--- config.mk ---
export PLATFORM = asap7
export DESIGN_NAME = axis_half_sum_fifo
export DESIGN_NICKNAME = d
export VERILOG_FILES = /design/src/rtl/axis_hs_pkg.sv /design/src/rtl/axis_hs_sync_fifo.sv /design/src/rtl/axis_half_sum_fifo.sv
export SDC_FILE = /design/constraint.sdc
export NUM_CORES = 1
export LEC_CHECK = 0
export BUFFER_PORTS_ARGS = -buffer_cell BUFx2_ASAP7_75t_R
export CORE_MARGIN = 1
export CORE_UTILIZATION = 35
export CORNER = TC
export CTS_CLUSTER_DIAMETER = 40
export DETAILED_ROUTE_END_ITERATION = 16
export PLACE_DENSITY = 0.63
export SETUP_SLACK_MARGIN = 10.0
export SLEW_MARGIN = 20
export SYNTH_ARGS = -nofsm -noshare
export SYNTH_HDL_FRONTEND = slang
export SYNTH_HIERARCHICAL = 1
export SYNTH_MINIMUM_KEEP_SIZE = 0
export SYNTH_SLANG_ARGS = --single-unit
--- constraint.sdc ---
# times in ps, capacitances in fF
create_clock -name s_axis_aclk -period 2730 [get_ports s_axis_aclk]
set_clock_uncertainty 20 [all_clocks]
set_input_delay 546 -clock s_axis_aclk [delete_from_list [all_inputs] [get_ports s_axis_aclk]]
set_output_delay 546 -clock s_axis_aclk [all_outputs]
set_load 0.5 [all_outputs]
--- src/rtl/axis_hs_pkg.sv ---
// Shared mode constants, widths and the half-word transform used by axis_half_sum_fifo.
package axis_hs_pkg;

  localparam logic [1:0] AXIS_HS_MODE_PASS = 2'd0;
  localparam logic [1:0] AXIS_HS_MODE_ADD  = 2'd1;
  localparam logic [1:0] AXIS_HS_MODE_XOR  = 2'd2;

  localparam int AXIS_HS_STATS_W = 32;
  localparam int AXIS_HS_MAX_W   = 512;
  localparam int AXIS_HS_IDX_W   = $clog2(AXIS_HS_MAX_W);

  typedef logic [AXIS_HS_MAX_W-1:0] axis_hs_word_t;

  // data arrives zero-extended from the live stream width; width marks where the halves split
  function automatic axis_hs_word_t axis_hs_apply(input logic [1:0] mode,
                                                  input axis_hs_word_t data,
                                                  input int width);
    axis_hs_word_t res;
    logic carry;
    int half;
    half  = width / 2;
    res   = '0;
    carry = 1'b0;
    case (mode)
      AXIS_HS_MODE_ADD: begin
        for (int i = 0; i < AXIS_HS_MAX_W / 2; i++) begin
          if (i < half) begin
            res[AXIS_HS_IDX_W'(i)] = data[AXIS_HS_IDX_W'(i)] ^ data[AXIS_HS_IDX_W'(i + half)] ^ carry;
            carry = (data[AXIS_HS_IDX_W'(i)] & data[AXIS_HS_IDX_W'(i + half)]) |
                    (carry & (data[AXIS_HS_IDX_W'(i)] ^ data[AXIS_HS_IDX_W'(i + half)]));
          end
        end
        for (int i = 0; i < AXIS_HS_MAX_W; i++) begin
          if (i >= half && i < width) res[AXIS_HS_IDX_W'(i)] = carry;
        end
      end
      AXIS_HS_MODE_XOR: begin
        for (int i = 0; i < AXIS_HS_MAX_W / 2; i++) begin
          if (i < half)
            res[AXIS_HS_IDX_W'(i)] = data[AXIS_HS_IDX_W'(i)] ^ data[AXIS_HS_IDX_W'(i + half)];
        end
      end
      default: res = data;
    endcase
    return res;
  endfunction

endpackage

--- src/rtl/axis_hs_sync_fifo.sv ---
// Synchronous first-word-fall-through FIFO with an occupancy output; DEPTH must be a power of two.
module axis_hs_sync_fifo #(
  parameter int WIDTH = 65,
  parameter int DEPTH = 8
) (
  input  logic                     clk,
  input  logic                     rst,
  input  logic                     push,
  input  logic [WIDTH-1:0]         push_data,
  input  logic                     pop,
  output logic [WIDTH-1:0]         head_data,
  output logic [$clog2(DEPTH):0]   level
);

  localparam int AW = $clog2(DEPTH);
  localparam logic [AW:0] FULL_LEVEL = (AW+1)'(DEPTH);

  logic [WIDTH-1:0] mem [DEPTH];
  logic [AW-1:0]    wr_ptr;
  logic [AW-1:0]    rd_ptr;
  logic             do_push;
  logic             do_pop;

  assign do_pop  = pop && (level != '0);
  assign do_push = push && ((level != FULL_LEVEL) || do_pop);

  always_ff @(posedge clk or posedge rst) begin
    if (rst) begin
      wr_ptr <= '0;
      rd_ptr <= '0;
      level  <= '0;
    end else begin
      if (do_push) wr_ptr <= wr_ptr + AW'(1);
      if (do_pop)  rd_ptr <= rd_ptr + AW'(1);
      case ({do_push, do_pop})
        2'b10:   level <= level + (AW+1)'(1);
        2'b01:   level <= level - (AW+1)'(1);
        default: level <= level;
      endcase
    end
  end

  // Storage carries no reset; the level register alone decides what is valid.
  always_ff @(posedge clk) begin
    if (do_push) mem[wr_ptr] <= push_data;
  end

  assign head_data = mem[rd_ptr];

endmodule

--- src/rtl/axis_half_sum_fifo.sv ---
// AXI-Stream stage: tkeep masking, per-packet half-word op, one stage register and an FWFT FIFO.
// Define AXIS_HS_STATS_EN to build the saturating beat/packet counters.
module axis_half_sum_fifo import axis_hs_pkg::*; #(
  parameter int TDATA_WIDTH = 64,
  parameter int TDATA_BYTES = TDATA_WIDTH / 8,
  parameter int FIFO_DEPTH  = 8
) (
  input  logic                          s_axis_aclk,
  input  logic                          s_axis_areset,
  input  logic [1:0]                    mode,
  input  logic [TDATA_WIDTH-1:0]        s_axis_tdata,
  input  logic [TDATA_BYTES-1:0]        s_axis_tkeep,
  input  logic                          s_axis_tlast,
  input  logic                          s_axis_tvalid,
  output logic                          s_axis_tready,
  output logic [TDATA_WIDTH-1:0]        m_axis_tdata,
  output logic [TDATA_BYTES-1:0]        m_axis_tkeep,
  output logic                          m_axis_tlast,
  output logic                          m_axis_tvalid,
  input  logic                          m_axis_tready,
  output logic [$clog2(FIFO_DEPTH):0]   fifo_level,
  output logic [AXIS_HS_STATS_W-1:0]    pkt_count,
  output logic [AXIS_HS_STATS_W-1:0]    beat_count,
  output logic [3:0]                    leds_4bits_tri_o
);

  localparam int LW = $clog2(FIFO_DEPTH) + 1;
  localparam logic [LW:0] DEPTH_CREDITS = (LW+1)'(FIFO_DEPTH);

  logic                   accept;
  logic                   pkt_start;
  logic [1:0]             mode_lat;
  logic [1:0]             mode_eff;
  logic [TDATA_WIDTH-1:0] masked;
  logic [TDATA_WIDTH-1:0] result;
  logic                   stage_valid;
  logic                   stage_last;
  logic [TDATA_WIDTH-1:0] stage_data;
  logic [TDATA_WIDTH:0]   head;
  logic [LW:0]            credit_used;
  logic                   led_toggle;

  always_comb begin
    masked = '0;
    for (int i = 0; i < TDATA_BYTES; i++)
      masked[8*i +: 8] = s_axis_tkeep[i] ? s_axis_tdata[8*i +: 8] : 8'h00;
  end

  // The first beat of a packet uses the live mode; later beats reuse the latched one.
  assign mode_eff = pkt_start ? mode : mode_lat;
  assign result   = TDATA_WIDTH'(axis_hs_apply(mode_eff, axis_hs_word_t'(masked), TDATA_WIDTH));

  // Credits count the stage slot too, so a beat in flight always has a FIFO entry waiting.
  assign credit_used   = {1'b0, fifo_level} + {{LW{1'b0}}, stage_valid};
  assign s_axis_tready = !s_axis_areset && (credit_used < DEPTH_CREDITS);
  assign accept        = s_axis_tvalid && s_axis_tready;

  always_ff @(posedge s_axis_aclk or posedge s_axis_areset) begin
    if (s_axis_areset) begin
      pkt_start   <= 1'b1;
      mode_lat    <= AXIS_HS_MODE_PASS;
      stage_valid <= 1'b0;
      stage_last  <= 1'b0;
      stage_data  <= '0;
      led_toggle  <= 1'b0;
    end else begin
      stage_valid <= accept;
      if (accept) begin
        stage_data <= result;
        stage_last <= s_axis_tlast;
        pkt_start  <= s_axis_tlast;
        if (pkt_start) mode_lat <= mode;
        if (s_axis_tlast) led_toggle <= ~led_toggle;
      end
    end
  end

  axis_hs_sync_fifo #(
    .WIDTH (TDATA_WIDTH + 1),
    .DEPTH (FIFO_DEPTH)
  ) u_fifo (
    .clk       (s_axis_aclk),
    .rst       (s_axis_areset),
    .push      (stage_valid),
    .push_data ({stage_last, stage_data}),
    .pop       (m_axis_tready),
    .head_data (head),
    .level     (fifo_level)
  );

  // Head contents are masked when empty so outputs read zero straight out of reset.
  assign m_axis_tvalid = (fifo_level != '0);
  assign m_axis_tdata  = m_axis_tvalid ? head[TDATA_WIDTH-1:0] : '0;
  assign m_axis_tlast  = m_axis_tvalid && head[TDATA_WIDTH];
  assign m_axis_tkeep  = '1;

  assign leds_4bits_tri_o = {(mode_lat == AXIS_HS_MODE_ADD) || (mode_lat == AXIS_HS_MODE_XOR),
                             m_axis_tvalid,
                             fifo_level == LW'(FIFO_DEPTH),
                             led_toggle};

`ifdef AXIS_HS_STATS_EN
  logic [AXIS_HS_STATS_W-1:0] beat_q;
  logic [AXIS_HS_STATS_W-1:0] pkt_q;

  always_ff @(posedge s_axis_aclk or posedge s_axis_areset) begin
    if (s_axis_areset) begin
      beat_q <= '0;
      pkt_q  <= '0;
    end else if (accept) begin
      if (~&beat_q) beat_q <= beat_q + AXIS_HS_STATS_W'(1);
      if (s_axis_tlast && ~&pkt_q) pkt_q <= pkt_q + AXIS_HS_STATS_W'(1);
    end
  end

  assign beat_count = beat_q;
  assign pkt_count  = pkt_q;
`else
  assign beat_count = '0;
  assign pkt_count  = '0;
`endif

endmodule

### After elaboration in Yosys (flattened, before gate mapping)

Memory sizes are Yosys's and may differ from the RTL's.
Cells that the tools add are included.

| word-level totals | value |
|---|---|
| word-level logic and storage cells | 208 |
| memories kept | 1 |
| bits of input ports | 79 |
| output and inout bits | 147 |
| register bits after elaboration | 80 |
| RAM bits | 520 |

| operators by class | value |
|---|---|
| muxes and demuxes | 15 |
| order comparisons | 1 |
| bitwise gates (word level) | 158 |
| reduce and logical (&&, ||, !) cells | 11 |
| equality and inequality tests | 8 |
| add/subtract/negate cells | 5 |

Memories:

| memory | words | width | rd ports | clocked after memory_dff | wr ports | RTL line | RTL |
|---|---|---|---|---|---|---|---|
| u_fifo.mem | 8 | 65 | 1 | 0 | 1 | axis_hs_sync_fifo.sv:18 | `logic [WIDTH-1:0] mem [DEPTH];` |

Operators with widths:

| operator | count |
|---|---|
| 32-bit case mux with 2 select lines | 2 |
| 64-bit two-way mux | 1 |
| 8-bit two-way mux | 8 |
| 1-bit bitwise AND | 63 |
| 1-bit XOR | 63 |
| 1-bit bitwise OR | 31 |
| 4-bit case mux with 2 select lines | 1 |
| 3-bit by 1-bit adder with 3-bit output, second input constant | 2 |
| 2-bit by 1-bit equality test with 1-bit output, second input constant | 3 |
| 2-bit equality test, second input constant | 3 |
| 4-bit by 1-bit adder with 5-bit output | 1 |
| 1-bit logical AND | 5 |
| 5-bit by 4-bit less-than comparator with 1-bit output, second input constant | 1 |
| 4-bit by 1-bit adder with 4-bit output, second input constant | 1 |
| 4-bit equality test, second input constant | 1 |
| 4-bit != test, second input constant | 1 |
| 4-bit nonzero test | 1 |
| 4-bit by 1-bit subtractor with 4-bit output, second input constant | 1 |
| 1-bit logical OR | 2 |
| 1-bit two-way mux | 2 |
| 2-bit two-way mux | 1 |
| 2-bit AND reduction | 1 |
| 2-bit nonzero test | 1 |
| 1-bit zero test | 1 |
| 1-bit NOT | 1 |

### Depth between registers and ports, before layout

Gate-level depths: netlist of the first run.

| logic depth | value |
|---|---|
| depth in word-level cells | 65 |
| depth in mapped cells | 68 |
| mapped depth without buffers | 65 |

### Modules after synthesis

Netlist of the first run, hierarchy kept.

Modules (own cells, without submodules):

| module | cells each | times used | area each (um^2) | seq. area each (um^2) |
|---|---|---|---|---|
| axis_hs_sync_fifo | 2892 | 1 | 370.988 | 155.423 |
| axis_half_sum_fifo | 720 | 1 | 89.652 | 26.536 |

### Worst setup path after synthesis of the first run

OpenSTA, ideal clock, no wires.

| timing | value |
|---|---|
| path kind | in2reg |
| from | input port s_axis_tkeep[0] |
| to | register stage_data[32] |
| stages on the path | 68 |
| required time | 2681.5 ps |
| path slack | 700.0 ps |
| path buffers | 3 |
| arrival | 1981.5 ps |
| setup time | 28.5 ps |
| cell sequence | BUFx2 > BUFx2 > AND4x1 > INVx1 > FAx1 > INVx1 > FAx1 > INVx1 > FAx1 > INVx1 > FAx1 > INVx1 > FAx1 > INVx1 > FAx1 > INVx1 > FAx1 > INVx1 > (+32 left out) > FAx1 > INVx1 > FAx1 > INVx1 > FAx1 > INVx1 > FAx1 > INVx1 > FAx1 > INVx1 > FAx1 > INVx1 > FAx1 > INVx1 > FAx1 > AOI21x1 > BUFx3 > AOI22x1 |

| on the way | value |
|---|---|
| cells in the longest elaborated chain, start to end | 65 |
| elaborated cells on any way between the ends | 79 |
| classes of those cells | mux: 2; bitwise: 77 |

RTL lines:

| item | RTL line | RTL |
|---|---|---|
| start, declared | axis_half_sum_fifo.sv:12 | `input logic [TDATA_BYTES-1:0] s_axis_tkeep,` |
| 8-bit two-way mux * | axis_half_sum_fifo.sv:46 | `masked[8*i +: 8] = s_axis_tkeep[i] ? s_axis_tdata[8*i +: 8] : 8'h00;` |
| 1-bit bitwise AND / 1-bit XOR (equally long branches) | axis_hs_pkg.sv:29, axis_hs_pkg.sv:30 |  |
| 1-bit bitwise AND | axis_hs_pkg.sv:30 | `(carry & (data[AXIS_HS_IDX_W'(i)] ^ data[AXIS_HS_IDX_W'(i + half)]));` |
| 1-bit bitwise OR | axis_hs_pkg.sv:29 | `carry = (data[AXIS_HS_IDX_W'(i)] & data[AXIS_HS_IDX_W'(i + half)]) \|` |
| 1-bit bitwise AND | axis_hs_pkg.sv:30 |  |
| 1-bit bitwise OR | axis_hs_pkg.sv:29 |  |
| 1-bit bitwise AND | axis_hs_pkg.sv:30 |  |
| 1-bit bitwise OR | axis_hs_pkg.sv:29 |  |
| (+49 left out) | n/a |  |
| 1-bit bitwise OR * | axis_hs_pkg.sv:29 |  |
| 1-bit bitwise AND * | axis_hs_pkg.sv:30 |  |
| 1-bit bitwise OR * | axis_hs_pkg.sv:29 |  |
| 1-bit bitwise AND * | axis_hs_pkg.sv:30 |  |
| 1-bit bitwise OR * | axis_hs_pkg.sv:29 |  |
| 1-bit bitwise AND * | axis_hs_pkg.sv:30 |  |
| 1-bit bitwise OR * | axis_hs_pkg.sv:29 |  |
| 32-bit case mux with 2 select lines * | axis_hs_pkg.sv:24 | `case (mode)` |
| end signal, assigned | axis_half_sum_fifo.sv:69 | `stage_data <= result;` |
| end, declared | axis_half_sum_fifo.sv:38 | `logic [TDATA_WIDTH-1:0] stage_data;` |

Every way passes the cells marked *; elsewhere a longest branch is shown, timed or not.
A chain may end at the register's enable or synchronous reset.

### Worst setup path in the final report of the first run

| timing | value |
|---|---|
| from | input port s_axis_tkeep[4] |
| to | register stage_data[54] |

The elaborated chain is that of the path after synthesis.

==> results of run 1 <==
-- per-layer routing --
metal  wire length [um]  share of wire, %  vias to the layer above  GRT usage (%)
M1                    -                 -                    11800              -
M5                  135               1.2                        0          0.902
M4                 1020               9.1                      164           1.80
M6                    0                 0                        0              0
M7                    0                 0                        -              0
M2                 4740                43                    17400           22.4
M3                 5220                47                     1642           17.6
-- power by group through the flow --
stage               logic, uW  clock network [uW]  registers [uW]
floorplan                 642                   0             587
global placement          732                   0             599
detailed placement        735                   0             600
CTS                       737                 183             590
global route              782                 190             597
finish                    741                 182             589
-- cell usage after synthesis, types with 5 or more instances --
library cell,count
DFFASRHQNx1,80
BUFx6f,35
AND3x1,158
BUFx12f,19
XNOR2x2,11
NAND3x1,22
NAND2x1,264
AO221x1,31
OA211x2,201
AO21x1,506
AND2x2,89
BUFx3,52
AOI211x1,5
AO21x2,168
BUFx4f,15
NOR2x1,200
AOI22x1,32
OA21x2,68
OR4x1,6
INVx1,392
OA22x2,30
FAx1,32
AOI21x1,267
AND4x1,28
OR3x1,77
BUFx2,273
DFFHQNx1,520
-- registers in the layout, summed over array words and instances (netlist names) --
signal	count
u_fifo/wr_ptr	3
stage_valid	1
led_toggle	1
stage_last	1
mode_lat	2
u_fifo/rd_ptr	3
pkt_start	1
stage_data	64
u_fifo/level	4
u_fifo/mem	520
-- per-stage QoR --
stage / cells / worst slack, ps / utilization [%] / hold slack [ps]
after floorplan: 3761 / 700 / - / 35.3
after global placement: 3888 / 586 / 34.7 / 37.7
after detailed placement: 3888 / 590 / 34.7 / 39.0
after CTS: 3945 / 689 / 35.7 / 38.5
after global routing: 3956 / 613 / 35.9 / 40.8
final: 3956 / 691 / 35.9 / 38.6
-- layout by cell type, fill, tap and decap left out, types with 77 or more instances in the layout --
master and instances:
AND3x1 158, TIEHIx1 88, OR3x1 77, INVx1 388, NOR2x1 200, DFFHQNx1 520, AND2x2 89, AOI21x1 267
NAND2x1 264, BUFx2 156, AO21x1 505, OA211x2 201, AO21x2 169, DFFASRHQNx1 80
-- kinds of logic (layout without fill, tap and decap cells) --
| logic type | after synthesis | after routing |
|---|---|---|
| simple gates | 859 | 859 |
| buf+inv | 790 | 649 |
| compound gates | 1314 | 1314 |
| xor+xnor | 14 | 14 |
| other cells | 3 | 152 |
| fa+ha+maj | 32 | 32 |
| flops | 600 | 600 |
-- layout make-up --
class | instances | area (um^2)
Timing Repair Buffer | 196 | 17.8
Tap cell | 336 | 9.80
Sequential cell | 600 | 182
Tie cell | 152 | 6.65
Fill cell | 6207 | 840
Clock inverter | 10 | 1.11
Clock buffer | 47 | 11.6
Multi-Input combinational cell | 2219 | 225
Inverter | 396 | 17.5
-- final timing paths --
| path | slack (ps) | to | depth (start not counted) | start |
|---|---|---|---|---|
| max | 691 | stage_data[54] | 67 | s_axis_tkeep[4] |
| min | 39 | stage_data[59] | 1 | stage_data[59] |
| max reg2reg | 2121 | u_fifo/mem[6][20] | 7 | stage_valid |
| min reg2reg | 39 | stage_data[59] | 1 | stage_data[59] |
| max in group asynchronous | 2112 | pkt_start | 3 | s_axis_areset |
| min in group asynchronous | 442 | u_fifo/level[0] | 2 | s_axis_areset |
==> results_dict.tcl, run 1 <==
set metrics [dict create \
    outcome "completed" \
    syn_inst 3612 \
    syn_to_final_growth_pct 2.30 \
    drc 0 \
    cp.buffers_inverters 33 \
    pwr-share-seq_pct 39.0 \
    criticalPathCategory "primary input to register" \
    critical_path.top_delay_family "adder cells" \
    drtIter0Drc 919 \
    placed_area_um2 455 \
    synth_cell_types 44 \
    fmax_ghz 0.490 \
    critPathCaptureType "register" \
    drt_pass1_iterations 5 \
    internal_power_uw 967 \
    synth_comb_area_leader "compound AO/OA/AOI/OAI gates" \
    vias 31000 \
    grt_pass1_vias 27500 \
    layout_min_cycle_time_ps 2039 \
    p_sw_share_pct 36.0 \
    cp.required_ps 2785 \
    maxCapViolCount 0 \
    ys_warn_count 33 \
    cp.arrival_ps 2094 \
    final_nets 3707 \
    max-clock-path-buffers 3 \
    numCtsBuffers 31 \
    die_h_um 38.3 \
    cts.hold.buffers_added 0 \
    worst_pin_slew_ps 255 \
    layout-drive-gt1-share_pct 23.3 \
    core-area_um2 1310 \
    ant_nets 0 \
    place_congestion 0.556 \
    num_antenna_cells 0 \
    rsz0062_at_grt "no" \
    dp_hpwl_um 6470 \
    via_per_inst 7.83 \
    track_usage_pct 8.79 \
    p_leak_uw 0.354 \
    p_per_area_nw_per_um2 3210 \
    cts-root-buf "BUFx8" \
    post_cts_resize_count 0 \
    p_comb_share_pct 49.0 \
    grt_max_degree 190 \
    fin_crit_sh_pct 74.7 \
    setup_violations 0 \
    htree_levels 1 \
    row_count 134 \
    synthTopCellsByArea "DFFHQNx1, AO21x1, AOI21x1" \
    slew_violations 0 \
    synth_xor_area_share_pct 0.491 \
    fin_tns_setup_ps 0 \
    synth-seq-area-share_pct 39.5 \
    port_buffers 153 \
    p_sw_uw 544 \
    postLayoutCellArea_um2 471 \
    crit_path_max_fanout 32 \
    synthSimpleGateAreaFrac_pct 16.9 \
    async_reset_ff_share_pct 13.3 \
    avgRoutedWirePerCell_um 2.81 \
    clock_latency_ps 108 \
    clock_sinks 600 \
    max-vdd-ir-drop_mv 1.51 \
    hp-class "register to register" \
    postCtsSetupBuffers 0 \
    grt.overflow.total 0 \
    dieArea_um2 1470 \
    grt_pass1_wl_um 16300 \
    finalHoldViolCount 0 \
    yosysTopAreaCell "DFFHQNx1" \
    synth_fa_ha_area_share_pct 1.42 \
    path_clk_slew_ps 18 \
    p_clk_share_pct 12.0 \
    netlist.area_leader.share_pct 32.9 \
    cts_tree "built" \
    relSlewSlack_pct 20.3 \
    p_total_uw 1510 \
    synthFlopType "DFFHQNx1" \
    ios 226 \
    syn_area_um2 461 \
    routed_wl_um 11100 \
    syn_area_per_cell_um2 0.128 \
    cpMaxStageDelayCell "BUFx3" \
    fp.dieW_um 38.3 \
    ys_ff_latch 600 \
    cp-start-kind "primary input" \
    initial_core_util_pct 35.1 \
    synth_compound_area_share_pct 30.0 \
    slowest_delay_ps 60 \
]
Power figures use the tool's default switching activity.
==> run 2, diff against run 1 <==
--- a/config.mk
+++ b/config.mk
@@ -11,7 +11,7 @@
 export CORNER = TC
 export CTS_CLUSTER_DIAMETER = 40
 export DETAILED_ROUTE_END_ITERATION = 16
-export PLACE_DENSITY = 0.63
+export PLACE_DENSITY = 0.65
 export SETUP_SLACK_MARGIN = 10.0
 export SLEW_MARGIN = 20
 export SYNTH_ARGS = -nofsm -noshare
==> constraint.sdc (replaced) <==
# times in ps, capacitances in fF
create_clock -name s_axis_aclk -period 1810 [get_ports s_axis_aclk]
set_clock_uncertainty 20 [all_clocks]
set_input_delay 362 -clock s_axis_aclk [delete_from_list [all_inputs] [get_ports s_axis_aclk]]
set_output_delay 362 -clock s_axis_aclk [all_outputs]
set_load 0.5 [all_outputs]
==> run 2 against run 1 <==
Power up 52%. Worst hold slack worse by 1.5 ps. Routed wire length up 1.9%. Sequential power up 51%. Die area unchanged. Critical path depth unchanged. Global-route usage up 0.16 points. Register-to-register slack worse by 860 ps. Setup slack worse by 630 ps. Core utilization up 0.15 points. Critical path type unchanged. Critical endpoint is now stage_data[47]. Highest routed layer unchanged.
==> results_dict.tcl, run 2 (same netlist as run 1, synthesis figures left out) <==
set metrics [dict create \
    routed_wl_um 11300 \
    fmax_ghz 0.572 \
    n_fill_cell 6177 \
    grt.overflow.total 0 \
    place_congestion 0.548 \
    initial_core_util_pct 35.1 \
    clock_latency_ps 107 \
    max-clock-path-buffers 3 \
    finalHoldViolCount 0 \
    cts-root-buf "BUFx8" \
    postLayoutCellArea_um2 473 \
    fp.dieW_um 38.3 \
    place_ws_ps -55.0 \
    ios 226 \
    relSlewSlack_pct 4.74 \
    max-vdd-ir-drop_mv 2.56 \
    path_clk_slew_ps 19 \
    die_h_um 38.3 \
    criticalPathCategory "primary input to register" \
    drtIter0Drc 751 \
    core-area_um2 1310 \
    cp-start-kind "primary input" \
    p_leak_uw 0.356 \
    row_count 134 \
    cpMaxStageDelayCell "BUFx10" \
    final_common_cell "DFFHQNx1" \
    avgRoutedWirePerCell_um 2.85 \
    crit_path_frequent_cell "FAx1" \
    p_per_area_nw_per_um2 4840 \
    rr_worst_depth 6 \
    numCtsBuffers 30 \
    port_buffers 153 \
    fin_crit_sh_pct 96.7 \
    ant_nets 0 \
    vias 31400 \
    drc 0 \
    placed_area_um2 456 \
    num_antenna_cells 0 \
    dieArea_um2 1470 \
    dp_hpwl_um 6580 \
    grt_pass1_vias 27100 \
    worst_pin_slew_ps 305 \
    fin_ws_ps 60.3 \
    maxCapViolCount 0 \
    drt_pass1_iterations 4 \
    slowest_delay_ps 43 \
    fin_tns_setup_ps 0 \
    cts_tree "built" \
    grt_pass1_wl_um 16500 \
    cts.hold.buffers_added 0 \
    p_total_uw 2290 \
    layout-drive-gt1-share_pct 23.6 \
    hp-class "register to register" \
    critPathCaptureType "register" \
    fin_util_pct 36.1 \
    outcome "completed" \
    cp.required_ps 1863 \
    mostFrequentLayoutCells "DFFHQNx1, AO21x1, INVx1" \
    cp.arrival_ps 1803 \
    crit_path_max_fanout 6 \
    rsz0062_at_grt "yes" \
    largest-register "u_fifo/mem" \
    final_nets 3720 \
    reg_top3 "u_fifo/mem (520), stage_data (64), u_fifo/level (4)" \
    clock_sinks 600 \
    htree_levels 1 \
    track_usage_pct 8.95 \
    syn_to_final_growth_pct 2.73 \
    largest_register_ffs 520 \
    holdPathStages 1 \
    grt_max_degree 182 \
    slew_violations 0 \
    setup_violations 0 \
    layout_min_cycle_time_ps 1750 \
    via_per_inst 7.92 \
]
## run 2: layout make-up
type | count | area (um^2) | area share (%)
Clock buffer | 45 | 12.0 | 2.53
Sequential cell | 600 | 182 | 38.5
Clock inverter | 11 | 1.17 | 0.246
Inverter | 396 | 17.5 | 3.69
Multi-Input combinational cell | 2219 | 225 | 47.5
Tie cell | 152 | 6.65 | 1.40
Timing Repair Buffer | 210 | 19.3 | 4.08
Tap cell | 336 | 9.80 | 2.07
## run 2: timing repair
action                                  in CTS  in global routing
endpoints found under the setup margin       0                 33
setup buffers                                0                  1
resized for setup                            0                 16
## run 2: where the power goes
part	internal (uW)	switching, uW	total [uW]
registers	744	147	892
logic	579	539	1120
clock network	142	140	282
## run 2: critical path, delay by kind of cell
kind / cells / cell delay (ps)
buffers and inverters: 33 / 617
AND/OR/NAND/NOR: 1 / 33
adder cells (fa/ha/maj): 31 / 735
AO/OA/AOI/OAI: 2 / 48
## run 2: routing by layer
metal	track usage [%]	vias up	wire length (um)
M2	22.6	17500	4590
M6	0	0	0
M4	1.99	180	1220
M1	-	11800	-
M3	17.9	1935	5360
M7	0	-	0
M5	0.969	0	151
## run 2: final timing paths
path / startpoint / to / slack (ps)
max reg2reg: u_fifo/level[2] / u_fifo/mem[3][34] / 1264
min reg2reg: stage_data[41] / stage_data[41] / 37
min in group asynchronous: s_axis_areset / led_toggle / 252
max in group asynchronous: s_axis_areset / stage_data[39] / 1415
max: s_axis_tdata[32] / stage_data[47] / 60
min: stage_data[41] / stage_data[41] / 37
## run 2: metrics by stage
stage / hold slack (ps) / cells
2_1_floorplan: 35.3 / 3761
3_3_place_gp: 37.8 / 3901
3_5_place_dp: 37.3 / 3901
4_1_cts: 36.8 / 3957
5_1_grt: 37.7 / 3969
6_report: 37.1 / 3969
==> run 3, diff against run 2 <==
--- a/config.mk
+++ b/config.mk
@@ -6,7 +6,7 @@
 export NUM_CORES = 1
 export LEC_CHECK = 0
 export BUFFER_PORTS_ARGS = -buffer_cell BUFx2_ASAP7_75t_R
-export CORE_MARGIN = 1
+export CORE_MARGIN = 2
 export CORE_UTILIZATION = 35
 export CORNER = TC
 export CTS_CLUSTER_DIAMETER = 40
@@ -16,6 +16,4 @@
 export SLEW_MARGIN = 20
 export SYNTH_ARGS = -nofsm -noshare
 export SYNTH_HDL_FRONTEND = slang
-export SYNTH_HIERARCHICAL = 1
-export SYNTH_MINIMUM_KEEP_SIZE = 0
 export SYNTH_SLANG_ARGS = --single-unit
==> run 3 against run 2 <==
Non-clock buffer count down 4. Maximum frequency up 1.3%. Power down 14%. Critical endpoint is now stage_data[50]. Largest cell class unchanged. Largest power group is now sequential cells. Highest routed layer unchanged.
==> results_dict.tcl, run 3 <==
set metrics [dict create \
    synth_xor_area_share_pct 0.532 \
    core-area_um2 1280 \
    synthTopCellsByCount "NAND2x1, DFFHQNx1, OA21x2" \
    internal_power_uw 1280 \
    rr_worst_depth 6 \
    die_h_um 40.0 \
    dp_hpwl_um 6420 \
    via_per_inst 7.75 \
    route.m3.wl_um 5220 \
    postLayoutCellArea_um2 465 \
    mostFrequentLayoutCells "NAND2x1, DFFHQNx1, OA21x2" \
    syn_to_final_growth_pct 2.86 \
    cts-root-buf "BUFx8" \
    critical_path.startpoint "s_axis_tkeep[0]" \
    p_leak_uw 0.406 \
    drc 0 \
    p_per_area_nw_per_um2 4240 \
    port_buffers 153 \
    setup_violations 0 \
    slew_violations 0 \
    layoutNonFillerInstCount 3866 \
    final_common_cell "NAND2x1" \
    synth_fa_ha_area_share_pct 1.44 \
    netlist.area_leader.share_pct 33.5 \
    synthTopCellsByArea "DFFHQNx1, NAND2x1, OA21x2" \
    crit_path_frequent_cell "FAx1" \
    routed_wl_um 10900 \
    regToRegSetupSlack_ps 1135 \
    worst_pin_slew_ps 291 \
    hp-class "register to register" \
    fp.dieW_um 40.0 \
    timing.rr.start "u_fifo.level[2]" \
    p_sw_share_pct 35.3 \
    fmax_ghz 0.579 \
    p_sw_uw 698 \
    fin_crit_sh_pct 95.4 \
    largest_register_ffs 520 \
    wl_m2_um 4420 \
    place_congestion 0.584 \
    slowest_delay_ps 44 \
    largest-register "u_fifo.mem" \
    grt_pass1_wl_um 15800 \
    clock_latency_ps 99 \
    layout-drive-gt1-share_pct 32.8 \
    maxCapViolCount 0 \
    ios 226 \
    synth_compound_area_share_pct 22.6 \
    m4WireLength_um 919 \
    track_usage_pct 7.86 \
    cp.required_ps 1862 \
    synth_cell_types 37 \
    pwr-share-seq_pct 44.0 \
    timing.hold.ws_ps 33.1 \
    numCtsBuffers 34 \
    ys_ff_latch 600 \
    grt.overflow.total 0 \
    path_clk_slew_ps 19 \
    final_nets 3620 \
    synthSimpleGateAreaFrac_pct 24.1 \
    endpoint "stage_data[50]" \
    critPathCaptureType "register" \
    initial_core_util_pct 35.4 \
    avgRoutedWirePerCell_um 2.81 \
    max-vdd-ir-drop_mv 1.82 \
    layout_min_cycle_time_ps 1727 \
    dieArea_um2 1600 \
    drt_pass1_iterations 4 \
    async_reset_ff_share_pct 13.3 \
    synth_most_common_cell "NAND2x1" \
    vias 29900 \
    grt_max_degree 133 \
    n_fill_cell 5904 \
    relSlewSlack_pct 9.16 \
    r2r-end "u_fifo.mem[7][16]" \
    cts.hold.buffers_added 0 \
    cp-start-kind "primary input" \
    ys_warn_count 1 \
    synth_comb_area_leader "simple AND/OR/NAND/NOR gates" \
    p_clk_share_pct 14.9 \
    reg_top3 "u_fifo.mem (520), stage_data (64), u_fifo.level (4)" \
    drtIter0Drc 705 \
    p_comb_share_pct 41.1 \
    synth-seq-area-share_pct 40.2 \
    placed_area_um2 448 \
    finalHoldViolCount 0 \
    cpMaxStageDelayCell "AO21x2" \
    row_count 132 \
    syn_area_um2 453 \
    cts_tree "built" \
    place_inst 3792 \
    max-clock-path-buffers 3 \
    yosysTopAreaCell "DFFHQNx1" \
    rsz0062_at_grt "no" \
    syn_inst 3525 \
    synthFlopType "DFFHQNx1" \
    ant_nets 0 \
    htree_levels 2 \
    outcome "completed" \
    clock_sinks 600 \
    cp.arrival_ps 1780 \
    crit_path_max_fanout 6 \
    syn_area_per_cell_um2 0.128 \
    criticalPathCategory "primary input to register" \
    num_antenna_cells 0 \
    grt_pass1_vias 25800 \
]
[run 3: worst min-delay path by stage]
stage,startpoint,end,slack (ps),cells past startpoint
final,u_fifo.mem[4][1],u_fifo.mem[4][1],33,1
after global routing,u_fifo.mem[6][4],u_fifo.mem[6][4],34,1
after CTS,u_fifo.mem[2][64],u_fifo.mem[2][64],34,1
after detailed placement,u_fifo.mem[2][24],u_fifo.mem[2][24],34,1
after global placement,u_fifo.mem[6][64],u_fifo.mem[6][64],33,1
after floorplan,u_fifo.mem[0][64],u_fifo.mem[0][64],32,1
[run 3: kinds of logic (layout without fill, tap and decap cells)]
group,count (synthesis),count (layout)
other,2,152
AO/OA/AOI/OAI,916,916
flip-flops,600,600
buffers and inverters,726,586
XOR/XNOR,15,15
adder cells (fa/ha/maj),32,32
AND/OR/NAND/NOR,1234,1234
[run 3: timing repair]
action,CTS,global route
gates resized for setup,0,13
setup buffers,0,1
endpoints found under the setup margin,0,34
[run 3: cell type report]
class	count	area [um^2]	share of cell area, %
flip-flops and latches	600	182	39.1
clock inverters	17	2.29	0.492
well taps	331	9.65	2.07
tie cells	152	6.65	1.43
repair buffers	206	18.6	3.99
inverters	318	14.0	3.01
multi-input cells	2197	220	47.3
clock buffers	45	12.1	2.59
[run 3: power by group through the flow]
stage | Combinational [uW] | Clock (uW) | Sequential [uW]
global route | 858 | 307 | 881
finish | 811 | 294 | 869
floorplan | 750 | 0 | 791
global placement | 801 | 0 | 885
CTS | 807 | 297 | 871
detailed placement | 805 | 0 | 886
[run 3: stage by stage]
stage	util (%)	total power (uW)	worst slack [ps]	TNS (ps)
5_1_grt	36.4	2050	9.95	0
3_5_place_dp	35.1	1690	-77.8	-2470
2_1_floorplan	-	1540	10.1	0
3_3_place_gp	35.1	1690	-87.0	-2784
6_report	36.4	1970	82.7	0
4_1_cts	36.2	1980	17.3	0
[run 3: worst max-delay path: cells and delay by family]
kind / cells / cell delay [ps]
and+or+nand+nor: 1 / 31
adders and majority gates: 31 / 721
AOI/OAI and AO/OA: 2 / 65
buffers and inverters: 33 / 594
[run 3: layer usage]
metal / vias up / GRT usage (%) / share of wire (%)
M7: - / 0 / 0
M6: 0 / 0 / 0
M5: 0 / 1.57 / 2.9
M4: 246 / 1.60 / 8.4
M3: 1673 / 15.9 / 48
M2: 16800 / 19.1 / 41
M1: 11200 / - / -
